`src/rtl/rx_fsm_if.sv`:
```
// RX engine to RX buffer / register block bundle.
// Write strobe, received data and one-cycle status pulses.
interface rx_fsm_if;
  logic [7:0] rx_data;
  logic       ctrl_rx_buffer;
  logic       rx_buffer_full;
  logic       done_rx;
  logic       parity_error;
  logic       framing_error;
  logic       overrun_error;
  logic       break_detect;

  modport master (
    output rx_data,
    output ctrl_rx_buffer,
    output done_rx,
    output parity_error,
    output framing_error,
    output overrun_error,
    output break_detect,
    input  rx_buffer_full
  );

  modport slave (
    input  rx_data,
    input  ctrl_rx_buffer,
    input  done_rx,
    input  parity_error,
    input  framing_error,
    input  overrun_error,
    input  break_detect,
    output rx_buffer_full
  );
endinterface

```
`src/rtl/rx_fsm.sv`:
```
// UART receive FSM: oversampled start/data/parity/stop recovery.
// Optional break detection enabled by defining RX_BREAK_DETECT_EN.
module rx_fsm #(
  parameter int OVERSAMPLE  = 16,
  parameter int SYNC_STAGES = 2
) (
  input  logic       PCLK,
  input  logic       PRESETn,
  input  logic       sample_tick,
  input  logic       rx_in,
  input  logic       RXen,
  input  logic [3:0] number_data_trans,
  input  logic       parity_bit_mode,
  input  logic       parity_odd,
  input  logic       stop_bit_twice,
  output logic [3:0] bit_index,
  output logic       busy,
  rx_fsm_if.master   rxb
);

  localparam int TW = $clog2(OVERSAMPLE);
  localparam logic [TW-1:0] T_MID = TW'(OVERSAMPLE / 2 - 1);
  localparam logic [TW-1:0] T_END = TW'(OVERSAMPLE - 1);

  localparam logic [2:0] S_IDLE   = 3'd0;
  localparam logic [2:0] S_START  = 3'd1;
  localparam logic [2:0] S_DATA   = 3'd2;
  localparam logic [2:0] S_PARITY = 3'd3;
  localparam logic [2:0] S_STOP0  = 3'd4;
  localparam logic [2:0] S_STOP1  = 3'd5;
  localparam logic [2:0] S_COMMIT = 3'd6;
  localparam logic [2:0] S_ERROR  = 3'd7;

  logic [SYNC_STAGES-1:0] sync;
  logic                   rx_s;
  logic [2:0]             state;
  logic [TW-1:0]          tick_cnt;
  logic [3:0]             bit_cnt;
  logic [2:0]             n_last;
  logic [2:0]             nb_last;
  logic                   c_par;
  logic                   c_odd;
  logic                   c_two;
  logic                   par_acc;
  logic                   par_err;
  logic [7:0]             data_sh;
  logic                   tick_hit;
  logic                   counting;
  logic                   brk_hit;

  always_ff @(posedge PCLK or negedge PRESETn) begin
    if (!PRESETn) sync <= '1;
    else          sync <= {sync[SYNC_STAGES-2:0], rx_in};
  end

  assign rx_s = sync[SYNC_STAGES-1];

  always_comb begin
    nb_last = 3'(number_data_trans - 4'd1);
    unique case (1'b1)
      (number_data_trans < 4'd5): nb_last = 3'd4;
      (number_data_trans > 4'd8): nb_last = 3'd7;
      default: ;
    endcase
  end

  assign tick_hit = sample_tick &&
    ((state == S_START) ? (tick_cnt == T_MID)
                        : (tick_cnt == T_END));
  assign counting = (state != S_IDLE) && (state != S_COMMIT);
  assign busy      = (state != S_IDLE);
  assign bit_index = (state == S_DATA) ? bit_cnt : 4'd0;

`ifdef RX_BREAK_DETECT_EN
  logic zero_f;

  // Cleared by any 1 seen in data or parity samples.
  always_ff @(posedge PCLK or negedge PRESETn) begin
    if (!PRESETn)
      zero_f <= 1'b0;
    else if (state == S_IDLE)
      zero_f <= 1'b1;
    else if (tick_hit && rx_s &&
             (state == S_DATA || state == S_PARITY))
      zero_f <= 1'b0;
  end

  assign brk_hit = zero_f && (state == S_STOP0);

  always_ff @(posedge PCLK or negedge PRESETn) begin
    if (!PRESETn) rxb.break_detect <= 1'b0;
    else rxb.break_detect <= RXen && tick_hit && !rx_s && brk_hit;
  end
`else
  assign brk_hit          = 1'b0;
  assign rxb.break_detect = 1'b0;
`endif

  always_ff @(posedge PCLK or negedge PRESETn) begin
    if (!PRESETn) begin
      state              <= S_IDLE;
      tick_cnt           <= '0;
      bit_cnt            <= '0;
      n_last             <= '0;
      c_par              <= 1'b0;
      c_odd              <= 1'b0;
      c_two              <= 1'b0;
      par_acc            <= 1'b0;
      par_err            <= 1'b0;
      data_sh            <= '0;
      rxb.rx_data        <= '0;
      rxb.ctrl_rx_buffer <= 1'b0;
      rxb.done_rx        <= 1'b0;
      rxb.parity_error   <= 1'b0;
      rxb.framing_error  <= 1'b0;
      rxb.overrun_error  <= 1'b0;
    end else begin
      rxb.ctrl_rx_buffer <= 1'b0;
      rxb.done_rx        <= 1'b0;
      rxb.parity_error   <= 1'b0;
      rxb.framing_error  <= 1'b0;
      rxb.overrun_error  <= 1'b0;
      if (!RXen) begin
        state    <= S_IDLE;
        tick_cnt <= '0;
        bit_cnt  <= '0;
        par_acc  <= 1'b0;
        par_err  <= 1'b0;
      end else begin
        // ERROR restarts its idle-line count on any low sample.
        if (sample_tick && counting)
          tick_cnt <= (tick_hit || (state == S_ERROR && !rx_s))
                      ? '0 : tick_cnt + 1'b1;
        case (state)
          S_IDLE: begin
            tick_cnt <= '0;
            bit_cnt  <= '0;
            if (!rx_s) begin
              state  <= S_START;
              n_last <= nb_last;
              c_par  <= parity_bit_mode;
              c_odd  <= parity_odd;
              c_two  <= stop_bit_twice;
            end
          end
          S_START: if (tick_hit) begin
            if (rx_s) state <= S_IDLE;
            else begin
              state   <= S_DATA;
              bit_cnt <= '0;
              par_acc <= 1'b0;
              par_err <= 1'b0;
              data_sh <= '0;
            end
          end
          S_DATA: if (tick_hit) begin
            data_sh[bit_cnt[2:0]] <= rx_s;
            par_acc <= par_acc ^ rx_s;
            if (bit_cnt == {1'b0, n_last}) begin
              bit_cnt <= '0;
              state   <= c_par ? S_PARITY : S_STOP0;
            end else begin
              bit_cnt <= bit_cnt + 1'b1;
            end
          end
          S_PARITY: if (tick_hit) begin
            par_err <= ((par_acc ^ rx_s) != c_odd);
            state   <= S_STOP0;
          end
          S_STOP0, S_STOP1: if (tick_hit) begin
            if (!rx_s) begin
              state             <= S_ERROR;
              rxb.done_rx       <= 1'b1;
              rxb.framing_error <= !brk_hit;
              rxb.parity_error  <= par_err;
            end else if (state == S_STOP0 && c_two) begin
              state <= S_STOP1;
            end else begin
              state       <= S_COMMIT;
              rxb.done_rx <= 1'b1;
              if (par_err)
                rxb.parity_error <= 1'b1;
              else if (rxb.rx_buffer_full)
                rxb.overrun_error <= 1'b1;
              else begin
                rxb.ctrl_rx_buffer <= 1'b1;
                rxb.rx_data        <= data_sh;
              end
            end
          end
          S_COMMIT: state <= S_IDLE;
          S_ERROR: if (tick_hit && rx_s) state <= S_IDLE;
          default: state <= S_IDLE;
        endcase
      end
    end
  end

endmodule

```
`src/flat_wrapper.sv`:
```
// flat-port wrapper written by rule: the top's interface ports become plain ports
module rx_fsm_flat 
#(
  parameter int OVERSAMPLE  = 16,
  parameter int SYNC_STAGES = 2
)
  (PCLK, PRESETn, sample_tick, rx_in, RXen, number_data_trans, parity_bit_mode, parity_odd, stop_bit_twice, bit_index, busy, rxb_rx_data, rxb_ctrl_rx_buffer, rxb_done_rx, rxb_parity_error, rxb_framing_error, rxb_overrun_error, rxb_break_detect, rxb_rx_buffer_full);
  rx_fsm_if rxb_i ();
  input  logic PCLK;
  input  logic PRESETn;
  input  logic sample_tick;
  input  logic rx_in;
  input  logic RXen;
  input  logic [3:0] number_data_trans;
  input  logic parity_bit_mode;
  input  logic parity_odd;
  input  logic stop_bit_twice;
  output logic [3:0] bit_index;
  output logic busy;
  output wire logic [$bits(rxb_i.rx_data)-1:0] rxb_rx_data;
  output wire logic [$bits(rxb_i.ctrl_rx_buffer)-1:0] rxb_ctrl_rx_buffer;
  output wire logic [$bits(rxb_i.done_rx)-1:0] rxb_done_rx;
  output wire logic [$bits(rxb_i.parity_error)-1:0] rxb_parity_error;
  output wire logic [$bits(rxb_i.framing_error)-1:0] rxb_framing_error;
  output wire logic [$bits(rxb_i.overrun_error)-1:0] rxb_overrun_error;
  output wire logic [$bits(rxb_i.break_detect)-1:0] rxb_break_detect;
  input wire logic [$bits(rxb_i.rx_buffer_full)-1:0] rxb_rx_buffer_full;
  assign rxb_rx_data = rxb_i.rx_data;
  assign rxb_ctrl_rx_buffer = rxb_i.ctrl_rx_buffer;
  assign rxb_done_rx = rxb_i.done_rx;
  assign rxb_parity_error = rxb_i.parity_error;
  assign rxb_framing_error = rxb_i.framing_error;
  assign rxb_overrun_error = rxb_i.overrun_error;
  assign rxb_break_detect = rxb_i.break_detect;
  assign rxb_i.rx_buffer_full = rxb_rx_buffer_full;
  rx_fsm #(.OVERSAMPLE(OVERSAMPLE), .SYNC_STAGES(SYNC_STAGES)) u_core (.PCLK(PCLK), .PRESETn(PRESETn), .sample_tick(sample_tick), .rx_in(rx_in), .RXen(RXen), .number_data_trans(number_data_trans), .parity_bit_mode(parity_bit_mode), .parity_odd(parity_odd), .stop_bit_twice(stop_bit_twice), .bit_index(bit_index), .busy(busy), .rxb(rxb_i));
endmodule
```
`config.mk`:
```
export PLATFORM = ihp-sg13g2
export DESIGN_NAME = rx_fsm_flat
export DESIGN_NICKNAME = d
export VERILOG_FILES = /design/src/rtl/rx_fsm_if.sv /design/src/rtl/rx_fsm.sv /design/src/flat_wrapper.sv
export SDC_FILE = /design/constraint.sdc
export NUM_CORES = 1
export LEC_CHECK = 0
export BUFFER_PORTS_ARGS = -buffer_cell sg13g2_buf_2
export CAP_MARGIN = 20
export CORE_ASPECT_RATIO = 0.6
export CORE_MARGIN = 22
export CORE_UTILIZATION = 35
export CTS_BUF_LIST = sg13g2_buf_8
export CTS_CLUSTER_SIZE = 4
export DETAILED_ROUTE_END_ITERATION = 12
export GPL_ROUTABILITY_DRIVEN = 0
export GPL_TIMING_DRIVEN = 0
export SLEW_MARGIN = 20
export SYNTH_ARGS = -nofsm -noshare
export SYNTH_HDL_FRONTEND = slang
export SYNTH_SLANG_ARGS = --single-unit
```
`constraint.sdc`:
```
create_clock -name PCLK -period 1.2 [get_ports PCLK]
set_input_delay 0.06 -clock PCLK [delete_from_list [all_inputs] [get_ports PCLK]]
set_output_delay 0.06 -clock PCLK [all_outputs]
set_load 0.03 [all_outputs]
```
== Word level (Yosys, flattened, before mapping) ==
Cells that the tools add are included.
Widths: inputs -> output; s select.

* Add/sub/neg operators: 3
* Magnitude comparators: 4
* Equal/unequal tests: 27
* Multiplexer cells: 70
* Bitwise logic cells: 5
* Reduce and logical (&&, ||, !) cells: 20

{| class="wikitable"
|+ Operator list
! cell !! count
|-
| $mux 4 || 10
|-
| $mux 1 || 37
|-
| $mux 3 || 10
|-
| $mux 8 || 3
|-
| $pmux 3 s7 || 1
|-
| $pmux 8 s2 || 1
|-
| $ne 3x3->1 const B || 5
|-
| $reduce_and 7->1 || 2
|-
| $eq 3x3->1 const B || 4
|-
| $ne 3x2->1 const B || 4
|-
| $pmux 4 s3 || 1
|-
| $reduce_and 4->1 || 3
|-
| $ne 3x1->1 const B || 3
|-
| $add 4x1->4 const B || 2
|-
| $bwmux 8 || 1
|-
| $logic_and 1x1->1 || 7
|-
| $eq 3x2->1 const B || 2
|-
| $pmux 3 s2 || 1
|-
| $reduce_and 5->1 || 1
|-
| $eq 4x3->1 || 1
|-
| $eq 4x3->1 const B || 1
|-
| $eq 4x4->1 const B || 1
|-
| $gt 4x4->1 const B || 1
|-
| $lt 3x4->1 const B || 1
|-
| other kinds (20) || 26
|}

* Flip-flop bits (word level): 42
* Bits of input ports: 13
* Output and inout port bits: 19
* Word-level logic and storage cells: 146

== Logic depth before layout (Yosys ltp) ==
Gate-level depths: netlist of run 1.

* Word-level depth: 8
* Mapped depth: 8
* Depth with buffers taken out: 6

== Worst setup path after synthesis of run 1 ==
OpenSTA, ideal clock, no wires.

* Path type: register to register
* Start: reg u_core.tick_cnt[0]
* End: reg u_core.rxb.rx_data[0] (netlist name)
* Library setup time: 0.122 ns
* Data arrival time: 1.138 ns
* Data required time: 1.078 ns
* Setup slack: -0.061 ns
* Stages on the path, launching flop included: 8
* Path buffers: 2
* Clock period less this slack: 1.261 ns
* Cells stage by stage: dfrbpq_1 -> and4_1 -> buf_4 -> nand2_2 -> or4_2 -> nor3_2 -> buf_8 -> mux2_1

* Longest elaborated chain between the ends: 4
* Elaborated cells on any way between the ends: 5
* Those cells by class: eq/ne: 2; mux: 1; reduce/logical: 2

{| class="wikitable"
|+ RTL lines
! element !! line !! text
|-
| start: declaration || rx_fsm.sv:37 || <nowiki>logic [TW-1:0] tick_cnt;</nowiki>
|-
| start signal: assignment || rx_fsm.sv:132 || <nowiki>tick_cnt <= (tick_hit || (state == S_ERROR && !rx_s))</nowiki>
|-
| $eq 4x4->1 / $eq 4x3->1 (equally long branches) || rx_fsm.sv:69, rx_fsm.sv:68 ||
|-
| $mux 1 * || rx_fsm.sv:68 || <nowiki>((state == S_START) ? (tick_cnt == T_MID)</nowiki>
|-
| $logic_and 1x1->1 * || rx_fsm.sv:67 || <nowiki>assign tick_hit = sample_tick &&</nowiki>
|-
| $reduce_and 7->1 (no source line) * || - ||
|}

Mark *: on every way between the ends. The rest lies on a longest branch, timed or not.
A chain may end at the register's enable or synchronous reset.

== Worst setup path after layout of run 1 ==
* Start: reg u_core.tick_cnt[0]
* End: reg u_core.rxb.rx_data[6] (netlist name)

* Longest elaborated chain between the ends: 4
* Elaborated cells on any way between the ends: 5
* Those cells by class: eq/ne: 2; mux: 1; reduce/logical: 2

{| class="wikitable"
|+ RTL lines
! element !! line
|-
| $eq 4x4->1 / $eq 4x3->1 (equally long branches) || rx_fsm.sv:69, rx_fsm.sv:68
|-
| $mux 1 * || rx_fsm.sv:68
|-
| $logic_and 1x1->1 * || rx_fsm.sv:67
|-
| $reduce_and 7->1 (no source line) * || -
|}

Marks and branches as above.

==> qor.yml, run 1 <==
root_buffer: "buf_8"
fp.dieW_um: 185
fin_ws_ns: -0.0718
violations: "negative setup slack"
seq_area_frac_synth_pct: 49.5
criticalPathCategory: "register to register"
worst_hold_slack_ns: 0.0553
maxCapViolCount: 0
antenna_found_initial: 0
stdcell_count: 349
numCtsBuffers: 9
place_area_mm2: 0.00458
hold_violations: 0
clk_pin_slew_ns: 0.03
port-buffer-count: 30
cp.required_ns: 1.26
area_growth_pct: 26.7
hold_class: "primary input to register"
slew_viol_final: 0
via_count: 2158
synth.avg_cell_area_um2: 16.3
rows: 22
finalSetupViolCount: 15
hpwl_um: 6330
drcViolationCount: 0
syn-num-nets: 268
period_needed_ns: 1.27
power_density_mw_per_mm2: 628
ir_drop_mv: 6.53
yosysWarnings: 1
grt_max_degree: 9
routed-wl-metal4_um: 275
wl_per_cell_um: 25.2
overflow: 0
htree_levels: 3
dp_slack_ns: -0.350
initial_utilization_pct: 35.6
dpl.cell_count: 303
status: "finished with violations"
num_io_pins: 32
metal2_length_um: 3880
maxSlewHeadroom_pct: 90.5
clk_path_buf_depth: 2
grt_pass1_vias: 2263
track_usage_pct: 5.15
clkLatencyLatePin_ns: 0.18
dr_wl_metal3_um: 4600
cp-start-kind: "register"
tns_ns: -0.767
final_cell_area_mm2: 0.00527
wirelength_um: 8810
dieArea_mm2: 0.0237
grt_first_pass_wirelength_um: 13700
total_power_mw: 3.31
cp-end-kind: "register"
ys_seq_elements: 42
finalClockSkew_ns: 0.00563
first_pass_iters: 4
path_max_fanout: 8
drive_above_1_share_pct: 25.2
drt_iter0_markers: 173
ys.flop_type: "dfrbpq_1"
final_util_pct: 45.1
syn_area_mm2: 0.00416
num_antenna_cells: 0
ant_nets: 0
fmax_ghz: 0.786
layout_worst_path_cycle_share_pct: 106
cp_data_arrival_time_ns: 1.33
rsz0062_at_grt: "true"
cts.sinks: 42
tightest_slew_ns: 0.238
die_y_um: 128
cts_tree: "done"
drv_fanout: 0
ys_types: 36
fin_nets: 357
synthCells: 255
post_drt_via_cell_ratio: 6.18
tapCellCount: 0
p_leak_nw: 434
coreArea_mm2: 0.0117
-- synthesized netlist by cell type, drive strengths merged, types with 3 or more instances --
cell	n	area (µm²)
xnor2	4	58.1
nand2	15	116
inv	13	72.6
dfrbpq	42	2060
xor2	3	43.5
or4	3	45.4
buf	15	142
mux2	12	218
a22oi	7	75.9
nor2b	11	103
a21oi	13	118
nor4	4	54.4
a21o	3	38.1
and2	12	109
nor2	20	145
nor3	6	68.9
nand3	9	81.6
or2	4	36.3
nand4	7	76.2
o21ai	34	308
nand2b	10	90.7
-- cells in the final DEF (no fill, tap or decap), drive strengths merged, types with 2 or more instances in the layout --
| cell | count |
|---|---|
| xor2 | 3 |
| o21ai | 34 |
| nand2b | 10 |
| and4 | 2 |
| nor4 | 4 |
| and3 | 2 |
| a21o | 3 |
| or2 | 4 |
| and2 | 12 |
| nand3 | 9 |
| or4 | 3 |
| a21oi | 13 |
| dfrbpq | 42 |
| nor2b | 11 |
| nand4 | 7 |
| nor3 | 6 |
| buf | 101 |
| nor2 | 20 |
| a22oi | 7 |
| nand2 | 15 |
| xnor2 | 4 |
| mux2 | 12 |
| inv | 20 |
-- sequential cells by signal (all words and copies together), names as in the netlist --
signal / cells
u_core.tick_cnt: 4
u_core.data_sh: 8
u_core.rxb.done_rx: 1
u_core.rxb.rx_data: 8
u_core.c_odd: 1
u_core.rxb.overrun_error: 1
u_core.c_two: 1
u_core.rxb.ctrl_rx_buffer: 1
u_core.c_par: 1
u_core.rxb.framing_error: 1
u_core.par_err: 1
u_core.n_last: 3
u_core.rxb.parity_error: 1
u_core.state: 3
u_core.par_acc: 1
u_core.sync: 2
u_core.bit_cnt: 4
-- worst paths after layout --
| kind | cells past startpoint | endpoint | slack [ns] | from |
|---|---|---|---|---|
| min reg2reg | 0 | u_core.sync[1] | 0.19 | u_core.sync[0] |
| max in group asynchronous | 3 | u_core.data_sh[1] | 0.63 | PRESETn |
| max reg2reg | 7 | u_core.rxb.rx_data[6] | -0.07 | u_core.tick_cnt[0] |
| min in group asynchronous | 2 | u_core.tick_cnt[0] | 0.23 | PRESETn |
| min | 3 | u_core.rxb.overrun_error | 0.06 | rxb_rx_buffer_full |
| max | 7 | u_core.rxb.rx_data[6] | -0.07 | u_core.tick_cnt[0] |
-- worst max-delay path, cell delays in order, from the launching register on --
cell and delay [ns]:
dfrbpq_2 0.19, and4_1 0.20, nand2_2 0.07, or4_2 0.26, nor3_2 0.12, buf_8 0.10, buf_16 0.07, mux2_1 0.15
-- cells by family after synthesis --
| family | Yosys count | share of synthesized area, % |
|---|---|---|
| muxes | 12 | 5.23 |
| buffers and inverters | 28 | 5.15 |
| AOI/OAI and AO/OA | 58 | 13.3 |
| DFF | 42 | 49.5 |
| and+or+nand+nor | 107 | 24.2 |
| xor gates and xnor gates | 7 | 2.44 |
| other | 1 | 0.174 |
-- power by group --
group          total (mW)  switching, mW  internal [mW]
combinational       0.349          0.183          0.167
clock               0.968          0.398          0.569
sequential           1.99         0.0314           1.96
-- final cells by class --
class / count / area, µm²
clock inverter: 7 / 38.1
clock buffer: 9 / 212
timing repair buffer: 80 / 778
buffer: 13 / 161
fill: 705 / 6420
multi-input combinational: 184 / 1930
tie: 1 / 7.26
sequential: 42 / 2070
inverter: 13 / 79.8
-- per-layer routing --
layer	global-route usage, %	up-vias	share of wire (%)
Metal1	-	1100	-
Metal2	11.1	984	44
Metal3	9.55	72	52
Metal4	0	2	3.1
Metal5	0.104	-	0.60
-- timing repair --
| item | CTS | global route |
|---|---|---|
| setup buffers | 21 | 10 |
| resized for setup | 27 | 18 |
| pin swaps | 11 | 23 |
| endpoints found under the hold margin | 1 | 0 |
| hold buffers | 1 | 0 |
| setup endpoints to repair | 36 | 32 |
Note: power is estimated with default switching activity, not from simulation.
==> run 2, diff against run 1 <==
--- a/config.mk
+++ b/config.mk
@@ -15,6 +15,8 @@
 export DETAILED_ROUTE_END_ITERATION = 12
 export GPL_ROUTABILITY_DRIVEN = 0
 export GPL_TIMING_DRIVEN = 0
+export RECOVER_POWER = 100
+export SETUP_SLACK_MARGIN = 0.3
 export SLEW_MARGIN = 20
 export SYNTH_ARGS = -nofsm -noshare
 export SYNTH_HDL_FRONTEND = slang
==> run 2 against run 1 <==
The flow still finishes with violations (negative setup slack). Hold slack improved by 0.00076 ns. Combinational power is 68% higher. Global-route usage grew 0.42 points. Critical path depth up 1. Flip-flop and latch count unchanged. Critical endpoint is now u_core.bit_cnt[0]. Cell count is 9.2% higher. Die area did not move. Non-clock buffer count rose by 33. Core utilization rose by 8.5 points. Routed wire length up 17%. First-iteration DRC count is 3.5% lower. Via count is 8.4% higher.
==> qor.yml, run 2 (same netlist as run 1, synthesis figures left out) <==
power_density_mw_per_mm2: 565  # was 628 mW/mm²
fp.dieW_um: 185  # unchanged
dieArea_mm2: 0.0237  # unchanged
wirelength_um: 10300  # was 8810 µm
finalSetupViolCount: 31  # was 15
clk_path_buf_depth: 2  # unchanged
path_cells: "buf_8 > nor2b_2 > and2_2 > buf_8 > buf_16 > nand2_2 > or4_1 > o21ai_1"  # was and4_1 > nand2_2 > or4_2 > nor3_2 > buf_8 > buf_16 > mux2_1
tapCellCount: 0  # unchanged
via_count: 2340  # was 2158
cp-end-kind: "register"  # unchanged
reg_top3: "u_core.data_sh x8, u_core.rxb.rx_data x8"  # unchanged
cp_data_arrival_time_ns: 1.34  # was 1.33 ns
numCtsBuffers: 9  # unchanged
status: "finished with violations"  # unchanged
hold_class: "primary input to register"  # unchanged
htree_levels: 3  # unchanged
drt_iter0_markers: 167  # was 173
violations: "negative setup slack"  # unchanged
maxSlewHeadroom_pct: 90.0  # was 90.5%
criticalPathCategory: "register to register"  # unchanged
fin_ws_ns: -0.110  # was -0.0718 ns
area_growth_pct: 50.6  # was 26.7%
ant_nets: 0  # unchanged
drcViolationCount: 0  # unchanged
layout_commonest_cell: "buf_1"  # was buf_2
slew_viol_final: 0  # unchanged
ir_drop_mv: 7.45  # was 6.53 mV
dpl.cell_count: 303  # unchanged
grt_max_degree: 9  # unchanged
stdcell_count: 381  # was 349
post_drt_via_cell_ratio: 6.14  # was 6.18
fin_nets: 390  # was 357
track_usage_pct: 5.57  # was 5.15%
crit_top_cell: "buf_8"
antenna_found_initial: 0  # unchanged
grt_first_pass_wirelength_um: 14900  # was 13700 µm
path_max_fanout: 6  # was 8
first_pass_iters: 4  # unchanged
finalClockSkew_ns: 0.00511  # was 0.00563 ns
drive_above_1_share_pct: 30.7  # was 25.2%
p_leak_nw: 403  # was 434 nW
initial_utilization_pct: 35.6  # unchanged
root_buffer: "buf_8"  # unchanged
drv_fanout: 0  # unchanged
hpwl_um: 6580  # was 6330 µm
maxCapViolCount: 0  # unchanged
grt_pass1_vias: 2319  # was 2263
worst_hold_slack_ns: 0.0561  # was 0.0553 ns
cp.required_ns: 1.23  # was 1.26 ns
cpPeakStageDelay_ns: 0.25  # was 0.26 ns
tightest_slew_ns: 0.252  # was 0.238 ns
final_cell_mix: "buf_1 (59), dfrbpq_1 (36), buf_8 (35)"  # was buf_2 (41), buf_1 (39), dfrbpq_1 (35)
cp.buffers_inverters: 3  # was 2
wl_per_cell_um: 27.1  # was 25.2 µm
crit_family: "simple AND/OR/NAND/NOR gates"  # unchanged
clk_pin_slew_ns: 0.03  # about the same
coreArea_mm2: 0.0117  # unchanged
overflow: 0  # unchanged
num_antenna_cells: 0  # unchanged
rows: 22  # unchanged
place_area_mm2: 0.00474  # was 0.00458 mm²
layout_worst_path_cycle_share_pct: 109  # was 106%
clkLatencyLatePin_ns: 0.17  # was 0.18 ns
cp_slowest_cell: "or4_1"  # was or4_2
final_cell_area_mm2: 0.00627  # was 0.00527 mm²
cts_tree: "done"  # unchanged
fmax_ghz: 0.763  # was 0.786 GHz
hold_violations: 0  # unchanged
port-buffer-count: 30  # unchanged
num_io_pins: 32  # unchanged
cts.sinks: 42  # unchanged
period_needed_ns: 1.31  # was 1.27 ns
cp-start-kind: "register"  # unchanged
die_y_um: 128  # unchanged
rsz0062_at_grt: "true"  # unchanged
run 2: stage by stage:
step           worst slack, ns  setup TNS (ns)  total power, mW  utilization (%)
3_3_place_gp            -0.112           -1.12             2.33             39.4
5_1_grt                 -0.169           -3.67             3.64             53.6
6_report                -0.110           -1.68             3.54             53.6
3_5_place_dp            -0.346           -4.55             2.35             40.6
4_1_cts                 -0.109          -0.822             3.48             50.9
2_1_floorplan          -0.0292          -0.234             2.24                -
run 2: per-layer routing:
layer | routed length [µm] | vias up | GRT usage (%)
Metal4 | 400 | 0 | 0.0988
Metal2 | 5090 | 1097 | 12.8
Metal3 | 4820 | 83 | 9.73
Metal1 | - | 1160 | -
Metal5 | 0 | - | 0
run 2: path summary, 6_finish.rpt:
path,start,endpoint,slack (ns),cells past startpoint
max,u_core.state[1],u_core.bit_cnt[0],-0.11,8
max in group asynchronous,PRESETn,u_core.rxb.rx_data[6],0.36,4
min reg2reg,u_core.sync[0],u_core.sync[1],0.19,0
min in group asynchronous,PRESETn,u_core.state[1],0.28,2
min,rxb_rx_buffer_full,u_core.rxb.overrun_error,0.06,3
max reg2reg,u_core.state[1],u_core.bit_cnt[0],-0.11,8
run 2: what timing repair did:
item                                    in CTS  in global routing
endpoints found under the hold margin        1                  0
resized for setup                           77                 28
pin swaps                                   43                 28
hold buffers                                 1                  0
endpoints found under the setup margin      44                 45
setup buffers                               48                 14
run 2: area by class of cell:
type,count,area [µm²]
timing repair buffer,111,1530
tie,1,7.26
multi-input combinational,184,2000
fill,623,5430
inverter,13,83.5
clock inverter,6,32.7
sequential,42,2070
buffer,15,334
clock buffer,9,212
run 2: where the power goes:
part / internal, mW / switching (mW)
Combinational: 0.342 / 0.245
Clock: 0.566 / 0.390
Sequential: 1.96 / 0.0332
Total: 2.87 / 0.668
run 2: worst min-delay path, delay by kind of cell:
kind                   cells  cell delay [ns]
and+or+nand+nor            1             0.03
buffers and inverters      2             0.10
==> run 3, diff against run 2 <==
--- a/config.mk
+++ b/config.mk
@@ -5,7 +5,6 @@
 export SDC_FILE = /design/constraint.sdc
 export NUM_CORES = 1
 export LEC_CHECK = 0
-export BUFFER_PORTS_ARGS = -buffer_cell sg13g2_buf_2
 export CAP_MARGIN = 20
 export CORE_ASPECT_RATIO = 0.6
 export CORE_MARGIN = 22
@@ -13,6 +12,7 @@
 export CTS_BUF_LIST = sg13g2_buf_8
 export CTS_CLUSTER_SIZE = 4
 export DETAILED_ROUTE_END_ITERATION = 12
+export DONT_BUFFER_PORTS = 1
 export GPL_ROUTABILITY_DRIVEN = 0
 export GPL_TIMING_DRIVEN = 0
 export RECOVER_POWER = 100
==> run 3 against run 2 <==
The run ends with negative hold slack, max-fanout violations, negative setup slack unresolved. Count of clock-buffer cells in the layout did not move. Combinational power shrank 29%. Clock skew is 0.00072 ns lower. Largest cell class unchanged. Via count decreased by 13%. Routed wire length decreased by 14%. Total power down 5.1%. Sequential power hardly changed.
==> qor.yml, run 3 (same netlist as run 1, synthesis figures left out) <==
status: "finished with violations"  # unchanged
violations: "negative hold slack, max-fanout violations, negative setup slack"  # was negative setup slack
antenna_found_initial: 0  # unchanged
drive_above_1_share_pct: 25.4  # was 30.7%
initial_utilization_pct: 35.6  # unchanged
tns_ns: -1.38  # was -1.68 ns
htree_levels: 3  # unchanged
crit_top_cell: "buf_8"  # unchanged
drv_fanout: 1  # was 0
slew_viol_final: 0  # unchanged
clk_path_buf_depth: 2  # unchanged
tightest_slew_ns: 0.348  # was 0.252 ns
path_cells: "buf_8 > buf_8 > nor3_1 > inv_4 > nor3_2 > buf_8 > mux2_1"  # was buf_8 > nor2b_2 > and2_2 > buf_8 > buf_16 > nand2_2 > or4_1 > o21ai_1
cts.sinks: 42  # unchanged
multi_input_area_mm2: 0.00198  # was 0.00200 mm²
rsz0062_at_grt: "true"  # unchanged
fin_nets: 328  # was 390
cp.required_ns: 1.26  # was 1.23 ns
area_growth_pct: 30.5  # was 50.6%
power_frac_clock_pct: 28.2  # was 27.0%
metal2_length_um: 3910  # was 5090 µm
fin_ws_ns: -0.0963  # was -0.110 ns
wl_per_cell_um: 27.7  # was 27.1 µm
maxSlewHeadroom_pct: 86.1  # was 90.0%
wirelength_um: 8850  # was 10300 µm
grt_max_degree: 43  # was 9
power_density_mw_per_mm2: 619  # was 565 mW/mm²
swShare_pct: 17.9  # was 18.9%
finalClockSkew_ns: 0.00439  # was 0.00511 ns
finalSetupViolCount: 29  # was 31
num_io_pins: 32  # unchanged
dieArea_mm2: 0.0237  # unchanged
drt_iter0_markers: 145  # was 167
hold_class: "primary input to asynchronous set/reset pin"  # was primary input to register
dp_slack_ns: -0.355  # was -0.346 ns
cpPeakStageDelay_ns: 0.30  # was 0.25 ns
overflow: 0  # unchanged
period_needed_ns: 1.30  # was 1.31 ns
cp-start-kind: "register"  # unchanged
p_sw_mw: 0.602  # was 0.668 mW
hpwl_um: 5910  # was 6580 µm
fill_cells: 662  # was 623
die_y_um: 128  # unchanged
final-seq-area_mm2: 0.00207  # unchanged
numCtsBuffers: 9  # unchanged
dr_wl_metal3_um: 4550  # was 4820 µm
fp.dieW_um: 185  # unchanged
cp_slowest_cell: "nor3_1"  # was or4_1
grt_first_pass_wirelength_um: 13200  # was 14900 µm
track_usage_pct: 5.00  # was 5.57%
grt_pass1_vias: 2129  # was 2319
final_cell_mix: "dfrbpq_1 (36), o21ai_1 (34), buf_8 (26)"  # was buf_1 (59), dfrbpq_1 (36), buf_8 (35)
path_max_fanout: 7  # was 6
layout_worst_path_cycle_share_pct: 108  # was 109%
via_count: 2031  # was 2340
first_pass_iters: 4  # unchanged
num_antenna_cells: 0  # unchanged
clkLatencyLatePin_ns: 0.18  # was 0.17 ns
routed-wl-metal4_um: 386  # was 400 µm
pwr-share-seq_pct: 59.4  # was 56.4%
layout_commonest_cell: "dfrbpq_1"  # was buf_1
ant_nets: 0  # unchanged
worst_hold_slack_ns: -0.0118  # was 0.0561 ns
hold_violations: 27  # was 0
root_buffer: "buf_8"  # unchanged
criticalPathCategory: "register to register"  # unchanged
p_int_mw: 2.76  # was 2.87 mW
cp-end-kind: "register"  # unchanged
combPwrFrac_pct: 12.3  # was 16.6%
port-buffer-count: 0  # was 30
fmax_ghz: 0.771  # was 0.763 GHz
reg_top3: "u_core.data_sh x8, u_core.rxb.rx_data x8"  # unchanged
maxCapViolCount: 0  # unchanged
p_leak_nw: 437  # was 403 nW
coreArea_mm2: 0.0117  # unchanged
cts_tree: "done"  # unchanged
clk_pin_slew_ns: 0.03  # about the same
drcViolationCount: 0  # unchanged
cp_data_arrival_time_ns: 1.35  # was 1.34 ns
post_drt_via_cell_ratio: 6.37  # was 6.14
tapCellCount: 0  # unchanged
ir_drop_mv: 5.15  # was 7.45 mV
rows: 22  # unchanged
==> run 3: cell count changes in the layout (fill, tap and decap cells not counted), moves of 3 or more <==
| cell | previous run | this run |
|---|---|---|
| buf_16 | 12 | 6 |
| buf_8 | 35 | 26 |
| nor2_1 | 13 | 17 |
| dlygate4sd3_1 | 1 | 4 |
| buf_1 | 59 | 25 |
| buf_2 | 26 | 9 |
| nor2_2 | 7 | 3 |
==> run 3: per-layer routing <==
| layer | track usage (%) | vias to the layer above | part of all wire (%) |
|---|---|---|---|
| Metal5 | 0 | - | 0.079 |
| Metal3 | 9.39 | 57 | 51 |
| Metal4 | 0.257 | 2 | 4.4 |
| Metal2 | 10.5 | 935 | 44 |
| Metal1 | - | 1037 | - |
==> run 3: worst paths after layout <==
check | from | to | slack, ns | cells past startpoint
min | PRESETn | u_core.tick_cnt[3] | -0.01 | 0
max in group asynchronous | PRESETn | u_core.bit_cnt[0] | 0.53 | 1
min in group PCLK | parity_odd | u_core.c_odd | 0.01 | 1
max reg2reg | u_core.state[1] | u_core.c_two | -0.1 | 7
max | u_core.state[1] | u_core.c_two | -0.1 | 7
min reg2reg | u_core.sync[0] | u_core.sync[1] | 0.19 | 0
==> run 3: cell type report <==
type | count | area share (%)
clock inverter | 6 | 0.601
clock buffer | 9 | 3.91
tie | 1 | 0.134
multi-input combinational | 184 | 36.4
timing repair buffer | 49 | 13.3
inverter | 13 | 1.60
sequential | 42 | 38.1
buffer | 15 | 5.98
==> run 3: power groups by stage <==
stage / clock, mW / combinational (mW) / sequential, mW
after global placement: 0 / 0.276 / 2.02
after floorplan: 0 / 0.234 / 2.00
final: 0.949 / 0.415 / 2.00
after global routing: 1.03 / 0.446 / 2.00
after detailed placement: 0 / 0.283 / 2.02
after CTS: 0.971 / 0.359 / 2.00
==> run 3: stage by stage <==
step           hold WS [ns]  std cells  power, mW  util [%]  instance area, µm²
2_1_floorplan         0.111        255       2.24         -                4340
3_3_place_gp          0.114        255       2.29      37.1                4340
3_5_place_dp          0.114        266       2.30      37.8                4420
4_1_cts            0.000416        307       3.33      44.0                5150
5_1_grt            0.000246        319       3.47      46.4                5430
6_report            -0.0118        319       3.36      46.4                5430
==> run 3: timing repair <==
action                                  CTS  global route
pin swaps                                20            21
setup buffers                            24            10
cloned                                    0             0
hold buffers                              2             2
endpoints found under the hold margin     2             4
endpoints found under the setup margin   44            44
resized for setup                        47            20
==> run 3: worst max-delay path: cells and delay by family (launching register included) <==
kind | cells | cell delay [ns]
AND/OR/NAND/NOR | 2 | 0.44
buffers and inverters | 4 | 0.41
flip-flops | 1 | 0.18
multiplexers | 1 | 0.15
